==> src/rtl/gs_rank_extract_pkg.sv <==
// ============================================================================
// Module  : gs_rank_extract_pkg
// Brief   : Shared sizing defaults, width helper and FSM encoding for the
//           rank-extraction block.
// Rev     : 1.0
// ============================================================================
`default_nettype none

package gs_rank_extract_pkg;

    // Matrix geometry defaults (row width l, row count k, block depth d).
    localparam int GS_L = 8;
    localparam int GS_K = 4;
    localparam int GS_D = 4;

    localparam int GS_DAT_W = GS_L;
    localparam int GS_DAT_D = ((GS_K + GS_D - 1) / GS_D) * GS_D;

    // Ceiling log2, never less than 1 so every derived port has a real bit.
    function automatic int clog2(input int value);
        int w;
        w = 0;
        while ((1 << w) < value) begin
            w = w + 1;
        end
        return (w < 1) ? 1 : w;
    endfunction

    typedef enum logic [2:0] {
        ST_IDLE  = 3'd0,
        ST_ISSUE = 3'd1,
        ST_WAIT1 = 3'd2,
        ST_WAIT2 = 3'd3,
        ST_EMIT  = 3'd4,
        ST_DONE  = 3'd5
    } gs_state_t;

endpackage

`default_nettype wire

==> src/rtl/gs_pivot_enc.sv <==
// ============================================================================
// Module  : gs_pivot_enc
// Brief   : MSB priority encoder; returns the index of the highest set bit.
// Rev     : 1.0
// ============================================================================
`default_nettype none

module gs_pivot_enc #(
    parameter int DAT_W = 8,
    parameter int PIV_W = 3
) (
    input  logic [DAT_W-1:0] row_i,
    output logic [PIV_W-1:0] pivot_o
);

    // Ascending scan so the highest set bit is the last one to win.
    always_comb begin
        pivot_o = '0;
        for (int i = 0; i < DAT_W; i++) begin
            if (row_i[i]) begin
                pivot_o = PIV_W'(i);
            end
        end
    end

endmodule

`default_nettype wire

==> src/rtl/gs_rank_extract.sv <==
// ============================================================================
// Module  : gs_rank_extract
// Brief   : Scans an eliminated matrix row by row, emits nonzero rows and
//           counts the rank. Macro GS_PIVOT_MAP_EN enables the pivot output.
// Rev     : 1.0
// ============================================================================
`default_nettype none

module gs_rank_extract
    import gs_rank_extract_pkg::*;
#(
    parameter int DAT_W = GS_DAT_W,
    parameter int DAT_D = GS_DAT_D
) (
    input  logic                         clk,
    input  logic                         rst,
    input  logic                         start,
    output logic                         busy,
    output logic                         finish,
    output logic [clog2(DAT_D)-1:0]      mem_addr,
    output logic                         mem_rw,
    input  logic [DAT_W-1:0]             mem_din,
    output logic                         out_valid,
    input  logic                         out_ready,
    output logic [DAT_W-1:0]             out_data,
    output logic [clog2(DAT_W)-1:0]      out_pivot,
    output logic [clog2(DAT_D+1)-1:0]    rank
);

    localparam int AW = clog2(DAT_D);
    localparam int PW = clog2(DAT_W);
    localparam int RW = clog2(DAT_D + 1);
    localparam logic [AW-1:0] LAST_ROW = AW'(DAT_D - 1);

    gs_state_t           state_q;
    logic [AW-1:0]       row_cnt_q;
    logic [AW-1:0]       mem_addr_q;
    logic [DAT_W-1:0]    row_q;
    logic [RW-1:0]       rank_q;
    logic                busy_q;
    logic                finish_q;
    logic                out_valid_q;

    logic                w_last_row;
    logic [AW-1:0]       row_cnt_d;

    assign w_last_row = (row_cnt_q == LAST_ROW);
    assign row_cnt_d  = row_cnt_q + AW'(1);

    always_ff @(posedge clk or posedge rst) begin
        if (rst) begin
            state_q     <= ST_IDLE;
            row_cnt_q   <= '0;
            mem_addr_q  <= '0;
            row_q       <= '0;
            rank_q      <= '0;
            busy_q      <= 1'b0;
            finish_q    <= 1'b0;
            out_valid_q <= 1'b0;
        end else begin
            finish_q <= 1'b0;
            case (state_q)
                ST_IDLE: begin
                    if (start) begin
                        state_q    <= ST_ISSUE;
                        row_cnt_q  <= '0;
                        mem_addr_q <= '0;
                        rank_q     <= '0;
                        busy_q     <= 1'b1;
                    end
                end
                ST_ISSUE: begin
                    state_q <= ST_WAIT1;
                end
                ST_WAIT1: begin
                    state_q <= ST_WAIT2;
                end
                ST_WAIT2: begin
                    row_q <= mem_din;
                    if (|mem_din) begin
                        // At most DAT_D increments per scan, so rank cannot wrap.
                        rank_q      <= rank_q + RW'(1);
                        out_valid_q <= 1'b1;
                        state_q     <= ST_EMIT;
                    end else if (w_last_row) begin
                        state_q <= ST_DONE;
                    end else begin
                        row_cnt_q  <= row_cnt_d;
                        mem_addr_q <= row_cnt_d;
                        state_q    <= ST_ISSUE;
                    end
                end
                ST_EMIT: begin
                    if (out_ready) begin
                        out_valid_q <= 1'b0;
                        if (w_last_row) begin
                            state_q <= ST_DONE;
                        end else begin
                            row_cnt_q  <= row_cnt_d;
                            mem_addr_q <= row_cnt_d;
                            state_q    <= ST_ISSUE;
                        end
                    end
                end
                ST_DONE: begin
                    finish_q <= 1'b1;
                    busy_q   <= 1'b0;
                    state_q  <= ST_IDLE;
                end
                default: begin
                    state_q     <= ST_IDLE;
                    busy_q      <= 1'b0;
                    out_valid_q <= 1'b0;
                end
            endcase
        end
    end

    assign busy      = busy_q;
    assign finish    = finish_q;
    assign mem_addr  = mem_addr_q;
    assign mem_rw    = 1'b0;
    assign out_valid = out_valid_q;
    assign out_data  = row_q;
    assign rank      = rank_q;

`ifdef GS_PIVOT_MAP_EN
    gs_pivot_enc #(
        .DAT_W (DAT_W),
        .PIV_W (PW)
    ) u_pivot_enc (
        .row_i   (row_q),
        .pivot_o (out_pivot)
    );
`else
    assign out_pivot = '0;
`endif

endmodule

`default_nettype wire

==> config.mk <==
export PLATFORM = ihp-sg13g2
export DESIGN_NAME = gs_rank_extract
export DESIGN_NICKNAME = d
export VERILOG_FILES = /design/src/rtl/gs_rank_extract_pkg.sv /design/src/rtl/gs_pivot_enc.sv /design/src/rtl/gs_rank_extract.sv
export SDC_FILE = /design/constraint.sdc
export NUM_CORES = 1
export LEC_CHECK = 0
export BUFFER_PORTS_ARGS = -buffer_cell sg13g2_buf_4
export CORE_AREA = 25 25 88 91
export CTS_CLUSTER_DIAMETER = 100
export CTS_CLUSTER_SIZE = 7
export DETAILED_ROUTE_END_ITERATION = 7
export DIE_AREA = 0 0 113 116
export PLACE_DENSITY = 0.7
export SKIP_LAST_GASP = 1
export SLEW_MARGIN = 25
export SYNTH_ARGS = -nofsm -noshare
export SYNTH_HDL_FRONTEND = slang
export SYNTH_HIERARCHICAL = 1
export SYNTH_SLANG_ARGS = --single-unit
==> constraint.sdc <==
create_clock -name clk -period 1.5 [get_ports clk]
set_input_delay 0.075 -clock clk [delete_from_list [all_inputs] [get_ports clk]]
set_output_delay 0.075 -clock clk [all_outputs]
set_load 0.005 [all_outputs]
Word-level counts from Yosys, hierarchy flattened
Cells that the tools add are included.

cells by class
  eq/ne operators = 10
  bitwise logic cells = 2
  reduce and logical (&&, ||, !) cells = 11
  add/sub/neg operators = 2
  multiplexer cells = 23

operators with widths
  operator             number
  $mux 3               6
  $pmux 3 s5           1
  $mux 2               7
  $pmux 2 s3           2
  $ne 2x2->1 const B   4
  $reduce_or 4->1      2
  $reduce_or 8->1      1
  $eq 3x2->1 const B   2
  $eq 3x3->1 const B   2
  $pmux 3 s2           1
  $reduce_and 3->1     2
  $mux 1               4
  $reduce_and 2->1     2
  $reduce_and 4->1     1
  $add 3x1->3 const B  1
  $eq 3x1->1 const B   1
  $logic_not 3->1      1
  $pmux 1 s3           1
  $reduce_bool 3->1    1
  $add 2x1->2 const B  1
  $eq 2x2->1 const B   1
  $not 1->1            2
  $pmux 1 s2           1
  $reduce_bool 2->1    1

storage, ports and cells
  output and inout bits = 20
  input port bits = 12
  logic and storage cells = 56
  register bits = 21

Depth between registers and ports, before layout
Gate-level depths: netlist of run 1.

  depth after elaboration = 4
  depth in mapped cells = 5
  depth with buffers taken out = 4

Worst setup path before layout of run 1
No wires, ideal clock.

  path kind = register to register
  start = register state_q[2]
  end = register row_q[0], in the netlist out_data[0]
  stages on the path, launching flop included = 5
  buffers on the path = 2
  arrival time = 0.741 ns
  data required time = 1.377 ns
  clock period less this slack = 0.864 ns
  path slack = 0.636 ns
  library setup time = 0.123 ns
  path through = dfrbpq_1 -> nand3b_1 -> buf_2 -> buf_2 -> mux2_2

between the ends
  longest elaborated chain between the ends = 1

ends and longest elaborated chain
  element                 line                   source
  start, declared         gs_rank_extract.sv:35  gs_state_t state_q;
  start signal, assigned  gs_rank_extract.sv:52  state_q <= ST_IDLE;
  start signal, assigned  gs_rank_extract.sv:65  state_q <= ST_ISSUE;
  start signal, assigned  gs_rank_extract.sv:73  state_q <= ST_WAIT1;
  $eq 3x2->1              gs_rank_extract.sv:62  case (state_q)
  end signal, assigned    gs_rank_extract.sv:79  row_q <= mem_din;
  end, declared           gs_rank_extract.sv:38  logic [DAT_W-1:0] row_q;

No other way between the ends.
A chain may end at the register's enable or synchronous reset.

Final worst setup path of run 1
  start = register state_q[0]
  end = register rank_q[2], in the netlist rank[2]

between the ends
  longest elaborated chain between the ends = 3
  elaborated cells between the ends (all ways) = 7
  classes of those cells = 3 x eq/ne; 1 x mux; 3 x reduce/logical

ends and longest elaborated chain
  element                                                           line                   source
  $eq 3x2->1 / $logic_not 3->1 (equally long branches)              gs_rank_extract.sv:62
  $ne 2x2->1 (no line) / $reduce_bool 2->1 (equally long branches)  n/a
  $reduce_and 3->1 (no line)                                        n/a
  end signal, assigned                                              gs_rank_extract.sv:82  rank_q <= rank_q + RW'(1);
  end, declared                                                     gs_rank_extract.sv:39  logic [RW-1:0] rank_q;

Parallel ways exist; a longest one is shown, timed or not.

==> results of run 1 <==
==> registers in the layout, indices dropped and copies added, names as in the netlist <==
| name | count |
|---|---|
| busy | 1 |
| finish | 1 |
| out_data | 8 |
| out_valid | 1 |
| rank | 3 |
| row_cnt_q | 2 |
| state_q | 3 |
==> where the power goes <==
group | switching (uW) | total (uW) | internal (uW)
logic | 243 | 639 | 396
clock network | 106 | 174 | 68.2
registers | 128 | 1130 | 997
==> through the flow <==
stage / hold slack (ns) / setup WS [ns]
2_1_floorplan: 0.206 / 0.636
3_3_place_gp: 0.276 / 0.526
3_5_place_dp: 0.276 / 0.504
4_1_cts: 0.0679 / 0.500
5_1_grt: 0.0506 / 0.416
6_report: 0.0795 / 0.495
==> routing by layer <==
metal,track usage (%),part of all wire [%]
Metal3,6.72,47
Metal4,0,2.6
Metal5,0,0
Metal2,8.97,51
==> final cells by class <==
type                            instances  area [um2]  area share (%)
Inverter                                5        27.2            1.26
Tie cell                                4        29.0            1.34
Timing Repair Buffer                   31         421            19.5
Multi-Input combinational cell         62         700            32.4
Sequential cell                        19         931            43.1
Clock inverter                          1        5.44           0.252
Clock buffer                            5        45.4            2.10
==> path summary, 6_finish.rpt <==
kind | startpoint | to | slack (ns) | cells past startpoint
min reg2reg | busy | busy | 0.32 | 2
max reg2reg | state_q[0] | rank[2] | 0.50 | 4
max | state_q[0] | rank[2] | 0.50 | 4
min in group asynchronous | rst | out_data[0] | 0.20 | 2
min | mem_din[3] | out_data[3] | 0.08 | 2
max in group asynchronous | rst | state_q[1] | 1.02 | 3
==> placed cells by master (no fill, tap or decap), drive strengths merged, types with 2 or more instances in the layout <==
| cell type | n |
|---|---|
| buf | 36 |
| dfrbpq | 19 |
| mux2 | 10 |
| o21ai | 9 |
| nor2 | 8 |
| nand2 | 7 |
| inv | 6 |
| nand3 | 4 |
| tielo | 4 |
| nand2b | 3 |
| a21o | 3 |
| or2 | 3 |
| nand4 | 3 |
| nor4 | 2 |
| nor2b | 2 |
| a21oi | 2 |
==> worst max-delay path: stages (launching register included) <==
cell	delay (ns)
dfrbpq_1	0.27
nand3b_1	0.19
buf_1	0.20
a221oi_1	0.12
a21o_1	0.10
==> kinds of logic (layout without fill, tap and decap cells) <==
kind of cell | after synthesis | in the layout | synth area share (%)
flip-flops | 19 | 19 | 54.3
AO/OA/AOI/OAI | 15 | 15 | 9.22
buffers and inverters | 11 | 42 | 4.34
AND/OR/NAND/NOR | 36 | 36 | 20.1
other | 1 | 4 | 0.424
multiplexers | 10 | 10 | 10.7
XOR/XNOR | 1 | 1 | 0.847
==> flow_metrics.env, run 1 <==
export IMPL_syn_to_final_growth_pct=26.1
export IMPL_overflow=0
export IMPL_finalWirelength_mm=3.38
export IMPL_syn_area_um2=1710
export IMPL_synth_seq_cells=19
export IMPL_vias=753
export IMPL_cts_root_buffer="buf_2"
export IMPL_core_rowCount=17
export IMPL_coreArea_um2=4010
export IMPL_ys_flop_type="dfrbpq_1"
export IMPL_synth_cell_type_count=27
export IMPL_wl_metal2_mm=1.72
export IMPL_fin_area_um2=2160
export IMPL_placed_area_um2=2110
export IMPL_grt_max_degree=9
export IMPL_cts_buffers=5
export IMPL_clock_sinks=19
export IMPL_min_period_ns=1.00
export IMPL_max_freq_mhz=995
export IMPL_slew_viol_final=0
export IMPL_start_util_pct=42.7
export IMPL_cp_start_kind="flip-flop"
export IMPL_drive_gt1_share_pct=29.9
export IMPL_cp_data_arrival_time_ns=1.08
export IMPL_die_width_um=113
export IMPL_synth_most_common_cell="dfrbpq_1"
export IMPL_yosys_top_cells_count="dfrbpq_1, mux2_1, o21ai_1, nor2_1, nand2_1"
export IMPL_cts_max_path_buffers=2
export IMPL_grt_usage_pct=3.87
export IMPL_p_per_area_nw_per_um2=898
export IMPL_power_uw=1940
export IMPL_synth_avg_cell_area_um2=18.4
export IMPL_wl_metal4_um=88
export IMPL_endpoint_kind="flip-flop"
export IMPL_ys_warn_count=3
export IMPL_clkLatencyLatePin_ns=0.20
export IMPL_setup_viol=0
export IMPL_tightest_slew_ns=0.322
export IMPL_diodes=0
export IMPL_ys_seq_area_share_pct=54.3
export IMPL_drt_iter0_markers=66
export IMPL_irDropWorstVdd_v=0.00455
export IMPL_place_gp_congestion=0.528
export IMPL_grt_pass1_vias=805
export IMPL_clk_pin_slew_worst_paths_ns=0.06
export IMPL_status="completed"
export IMPL_htree_levels=2
export IMPL_metal3_length_mm=1.57
export IMPL_wl_per_cell_um=26.6
export IMPL_ioPinCount=32
export IMPL_post_cts_setup_buffers=0
export IMPL_cp_max_fo=8
export IMPL_fin_tns_setup_ns=0
export IMPL_first_pass_iters=4
export IMPL_finalNonFillerCells=127
export IMPL_dp_hpwl_mm=2.77
export IMPL_yosysTopAreaCell="dfrbpq_1"
export IMPL_dp_cells=121
export IMPL_tap_cells=0
export IMPL_cts_hold_buffers=0
export IMPL_grt_pass1_wl_mm=5.30
export IMPL_ant_nets=0
export IMPL_crit_required_ns=1.58
export IMPL_drc=0
export IMPL_die_h_um=116
export IMPL_nNetsFinal=140
export IMPL_min_path_type="in2reg"
export IMPL_final_period_utilization_pct=67.0
export IMPL_fp_dieArea_um2=13100
export IMPL_synth_top_area_share_pct=54.3
export IMPL_io_buffers=27
export IMPL_rsz0062_at_grt="false"
export IMPL_p_leak_uw=0.132
export IMPL_fillers=213
export IMPL_avgViaCountPerCell=5.93
export IMPL_critPathKind="reg2reg"
export IMPL_syn_inst=93
export IMPL_synth_area_top_cells="dfrbpq_1, mux2_1, o21ai_1"
export IMPL_hold_viol_final=0
export IMPL_drv_fanout=0
export IMPL_drv_cap=0
export IMPL_maxSlewHeadroom_pct=87.2
export IMPL_cts_tree="done"
export IMPL_postLayoutCoreUtil_pct=53.8
export IMPL_antenna_found_initial=0
export IMPL_cts_resized=0
export IMPL_fin_skew_ns=0.00928
No activity file was read; power rests on OpenSTA's default activity.
==> run 2, diff against run 1 <==
==> constraint.sdc (replaced) <==
create_clock -name clk -period 0.94 [get_ports clk]
set_input_delay 0.047 -clock clk [delete_from_list [all_inputs] [get_ports clk]]
set_output_delay 0.047 -clock clk [all_outputs]
set_load 0.005 [all_outputs]
==> run 2 against run 1 <==
Largest cell class unchanged. Power increased by 64%. Final cell count up 6.3%. Design area up 3.9%. Register-to-register slack got worse by 0.40 ns. Global-route usage down 0.078 points. Combinational power up 83%.
==> flow_metrics.env, run 2 (synthesis results as in run 1) <==
export IMPL_syn_to_final_growth_pct=31.0
export IMPL_finalWirelength_mm=3.29
export IMPL_fp_dieArea_um2=13100
export IMPL_r2r_cells=5
export IMPL_wl_per_cell_um=24.3
export IMPL_setup_viol=0
export IMPL_diodes=0
export IMPL_grt_pass1_wl_mm=5.33
export IMPL_core_rowCount=17
export IMPL_die_width_um=113
export IMPL_p_leak_uw=0.126
export IMPL_tightest_slew_ns=0.272
export IMPL_first_pass_iters=4
export IMPL_cp_data_arrival_time_ns=0.92
export IMPL_drv_cap=0
export IMPL_cp_top_family="flip-flops"
export IMPL_irDropWorstVdd_v=0.0105
export IMPL_drc=0
export IMPL_vias=737
export IMPL_drt_iter0_markers=89
export IMPL_rsz0062_at_grt="false"
export IMPL_tap_cells=0
export IMPL_clk_pin_slew_worst_paths_ns=0.05
export IMPL_antenna_found_initial=0
export IMPL_slew_viol_final=0
export IMPL_wl_metal2_mm=1.70
export IMPL_fin_area_um2=2240
export IMPL_slowest_delay_ns=0.20
export IMPL_postLayoutCoreUtil_pct=56.0
export IMPL_crit_required_ns=1.01
export IMPL_worst_path_buf_inv=1
export IMPL_grt_pass1_vias=805
export IMPL_grt_usage_pct=3.80
export IMPL_place_gp_congestion=0.530
export IMPL_use_metal3_pct=6.41
export IMPL_fin_tns_setup_ns=0
export IMPL_overflow=0
export IMPL_hold_start="mem_din[3]"
export IMPL_cp_cell_sequence="nand3b_1 -> buf_4 -> a21oi_2 -> nand2_2 -> mux2_1"
export IMPL_final_period_utilization_pct=90.2
export IMPL_wl_metal4_um=35
export IMPL_ioPinCount=32
export IMPL_clkLatencyLatePin_ns=0.19
export IMPL_drive_gt1_share_pct=34.8
export IMPL_worstHoldPathCells=2
export IMPL_grt_max_degree=9
export IMPL_cts_tree="done"
export IMPL_max_freq_mhz=1180
export IMPL_hold_viol_final=0
export IMPL_start_util_pct=42.7
export IMPL_critPathLaunch="state_q[2]"
export IMPL_ant_nets=0
export IMPL_cts_max_path_buffers=2
export IMPL_clock_sinks=19
export IMPL_busiest_layer="Metal2"
export IMPL_metal3_length_mm=1.55
export IMPL_p_per_area_nw_per_um2=1420
export IMPL_die_h_um=116
export IMPL_cts_hold_buffers=0
export IMPL_cpMaxStageDelayCell="dfrbpq_1"
export IMPL_status="completed"
export IMPL_r2r_start="state_q[2]"
export IMPL_placed_area_um2=2170
export IMPL_metal2_usage_pct=9.00
export IMPL_grt_metal4_usage_pct=0
export IMPL_critPathKind="reg2reg"
export IMPL_final_common_cell="buf_4"
export IMPL_io_buffers=27
export IMPL_largest_register_ffs=8
export IMPL_cts_buffers=5
export IMPL_cp_start_kind="flip-flop"
export IMPL_htree_levels=2
export IMPL_min_period_ns=0.848
export IMPL_worst_path_stages=5
export IMPL_fin_skew_ns=0.00380
export IMPL_cp_max_fo=5
export IMPL_maxSlewHeadroom_pct=89.1
export IMPL_nNetsFinal=148
export IMPL_endpoint_kind="flip-flop"
export IMPL_cts_root_buffer="buf_2"
export IMPL_drv_fanout=0
export IMPL_dp_hpwl_mm=2.74
export IMPL_coreArea_um2=4010
export IMPL_avgViaCountPerCell=5.46
export IMPL_min_path_type="in2reg"
export IMPL_layout_common_cells="buf_4, dfrbpq_1, buf_2"
## run 2: cell count changes in the layout (fill, tap and decap cells not counted), sizes merged
cell  delta
buf      +8
## run 2: power breakdown
part | switching, uW | internal (uW)
Sequential | 149 | 1590
Clock | 160 | 109
Combinational | 461 | 710
Total | 769 | 2410
## run 2: worst reg2reg max path, stage delays in order (launching register included)
cell and delay, ns:
dfrbpq_1 0.20, nand3b_1 0.11, buf_4 0.10, a21oi_2 0.11, nand2_2 0.08, mux2_1 0.13
## run 2: layout make-up
class	instances	area (um2)
tie	4	29.0
clock inverter	1	5.44
clock buffer	5	45.4
fill	217	1770
multi-input combinational	62	704
inverter	5	27.2
sequential	19	931
timing repair buffer	39	503
## run 2: path summary, 6_finish.rpt
kind,to,slack [ns]
setup / recovery,rank[1],0.09
hold / removal,out_data[3],0.06
setup reg to reg,rank[1],0.09
hold reg to reg,busy,0.32
max in group asynchronous,out_data[5],0.58
min in group asynchronous,out_data[1],0.15
## run 2: per-layer routing
layer,up-vias,part of all wire [%]
Metal1,410,-
Metal2,319,52
Metal3,8,47
Metal4,0,1.1
Metal5,-,0
## run 2: timing repair
| action | 4_1_cts | 5_1_grt |
|---|---|---|
| gates resized for setup | 0 | 3 |
| setup buffers | 1 | 0 |
| endpoints found under the setup margin | 1 | 4 |
## run 2: stage by stage
stage | hold WS, ns | cells | power, uW | worst slack (ns)
floorplan | 0.178 | 96 | 2320 | 0.0759
global placement | 0.247 | 128 | 2900 | 0.0733
detailed placement | 0.248 | 128 | 2910 | 0.00726
CTS | 0.0478 | 135 | 3200 | 0.0663
global route | 0.0294 | 135 | 3400 | 0.0217
finish | 0.0555 | 135 | 3180 | 0.0922
==> run 3, diff against run 2 <==
==> constraint.sdc (replaced) <==
create_clock -name clk -period 1.1 [get_ports clk]
set_input_delay 0.055 -clock clk [delete_from_list [all_inputs] [get_ports clk]]
set_output_delay 0.055 -clock clk [all_outputs]
set_load 0.005 [all_outputs]
==> run 3 against run 2 <==
Die area unchanged. Via count rose by 2.4%. Sequential share of layout area up 1.0 points. Critical path type unchanged.
==> flow_metrics.env, run 3 (synthesis results as in run 1) <==
export IMPL_status="completed"
export IMPL_clk_pin_slew_worst_paths_ns=0.06
export IMPL_largest_register_ffs=8
export IMPL_ant_nets=0
export IMPL_coreArea_um2=4010
export IMPL_hold_viol_final=0
export IMPL_fin_tns_setup_ns=0
export IMPL_start_util_pct=42.7
export IMPL_cp_data_arrival_time_ns=1.07
export IMPL_ioPinCount=32
export IMPL_cts_root_buffer="buf_2"
export IMPL_worst_path_stages=5
export IMPL_cpMaxStageDelayCell="dfrbpq_1"
export IMPL_wl_metal4_um=13
export IMPL_drc=0
export IMPL_drive_gt1_share_pct=29.8
export IMPL_max_freq_mhz=1000
export IMPL_rsz0062_at_grt="false"
export IMPL_cts_resized=0
export IMPL_dp_hpwl_mm=2.74
export IMPL_hold_start="mem_din[3]"
export IMPL_grt_pass1_vias=831
export IMPL_core_rowCount=17
export IMPL_grt_pass1_wl_mm=5.37
export IMPL_endpoint_kind="flip-flop"
export IMPL_critPathKind="reg2reg"
export IMPL_nNetsFinal=144
export IMPL_cp_cell_sequence="nand3b_1 -> buf_1 -> buf_1 -> nand2b_1 -> o21ai_1"
export IMPL_tap_cells=0
export IMPL_irDropWorstVdd_v=0.00545
export IMPL_r2r_end="state_q[2]"
export IMPL_crit_top_cell="buf_1"
export IMPL_finalWirelength_mm=3.40
export IMPL_r2r_cells=5
export IMPL_grt_usage_pct=3.92
export IMPL_drv_fanout=0
export IMPL_drv_cap=0
export IMPL_slowest_delay_ns=0.27
export IMPL_grt_max_degree=9
export IMPL_slew_viol_final=0
export IMPL_antenna_found_initial=0
export IMPL_metal3_length_mm=1.55
export IMPL_cts_hold_buffers=0
export IMPL_maxSlewHeadroom_pct=88.1
export IMPL_p_per_area_nw_per_um2=1230
export IMPL_critPathLaunch="state_q[1]"
export IMPL_fin_skew_ns=0.00623
export IMPL_first_pass_iters=4
export IMPL_diodes=0
export IMPL_vias=755
export IMPL_r2r_start="state_q[1]"
export IMPL_die_h_um=116
export IMPL_cp_top_family="simple AND/OR/NAND/NOR gates"
export IMPL_cp_start_kind="flip-flop"
export IMPL_endpoint="state_q[2]"
export IMPL_cts_buffers=5
export IMPL_cp_max_fo=8
export IMPL_post_cts_setup_buffers=0
export IMPL_layout_common_cells="buf_4, dfrbpq_1, o21ai_1, mux2_1"
export IMPL_power_uw=2690
export IMPL_tightest_slew_ns=0.298
export IMPL_clock_sinks=19
export IMPL_final_common_cell="buf_4"
export IMPL_wl_metal2_mm=1.83
export IMPL_worst_path_buf_inv=2
export IMPL_min_period_ns=0.998
export IMPL_fp_dieArea_um2=13100
export IMPL_wl_per_cell_um=25.9
export IMPL_drt_iter0_markers=67
export IMPL_die_width_um=113
export IMPL_min_path_type="in2reg"
export IMPL_cts_tree="done"
export IMPL_final_period_utilization_pct=90.7
export IMPL_r2r_slack_ns=0.10
export IMPL_crit_required_ns=1.17
export IMPL_avgViaCountPerCell=5.76
export IMPL_syn_to_final_growth_pct=27.9
export IMPL_cts_max_path_buffers=2
export IMPL_place_gp_congestion=0.521
export IMPL_io_buffers=27
export IMPL_clkLatencyLatePin_ns=0.20
export IMPL_htree_levels=2
export IMPL_overflow=0
export IMPL_p_leak_uw=0.125
export IMPL_setup_viol=0
run 3: cell count changes in the layout (fill, tap and decap cells not counted):
cell    previous run  this run
buf_2             10         6
and3_2             1         0
nor2_1             6         7
nor2_2             2         1
and3_1             0         1
buf_1              5         7
buf_4             29        27
run 3: worst min path at each step:
stage	end	slack (ns)	depth (start not counted)
global route	out_data[3]	0.02	2
detailed placement	out_data[3]	0.26	2
floorplan	out_data[1]	0.19	1
global placement	out_data[1]	0.26	2
CTS	out_data[3]	0.04	2
finish	out_data[3]	0.05	2
run 3: report_power, final:
| part | internal, uW | switching, uW |
|---|---|---|
| logic | 561 | 378 |
| clock network | 93.1 | 152 |
| registers | 1360 | 142 |
run 3: layout make-up:
| type | count | area (um2) |
|---|---|---|
| Clock inverter | 1 | 5.44 |
| Sequential cell | 19 | 931 |
| Fill cell | 238 | 1820 |
| Clock buffer | 5 | 45.4 |
| Multi-Input combinational cell | 62 | 700 |
| Tie cell | 4 | 29.0 |
| Inverter | 5 | 27.2 |
| Timing Repair Buffer | 35 | 452 |
run 3: routing by layer:
layer   vias up  track usage (%)  share of wire (%)
Metal1      405                -                  -
Metal2      346             9.67                 54
Metal3        4             6.33                 46
Metal4        0                0               0.38
Metal5        -                0                  0
run 3: metrics by stage:
stage / cell area (um2) / utilization (%) / setup WS, ns / cells / hold WS, ns
final: 2190 / 54.6 / 0.102 / 131 / 0.0467
after global routing: 2190 / 54.6 / 0.0130 / 131 / 0.0172
after CTS: 2190 / 54.6 / 0.108 / 131 / 0.0391
after detailed placement: 2140 / 53.3 / 0.130 / 125 / 0.257
after global placement: 2140 / 53.3 / 0.164 / 125 / 0.256
after floorplan: 1730 / - / 0.236 / 96 / 0.186
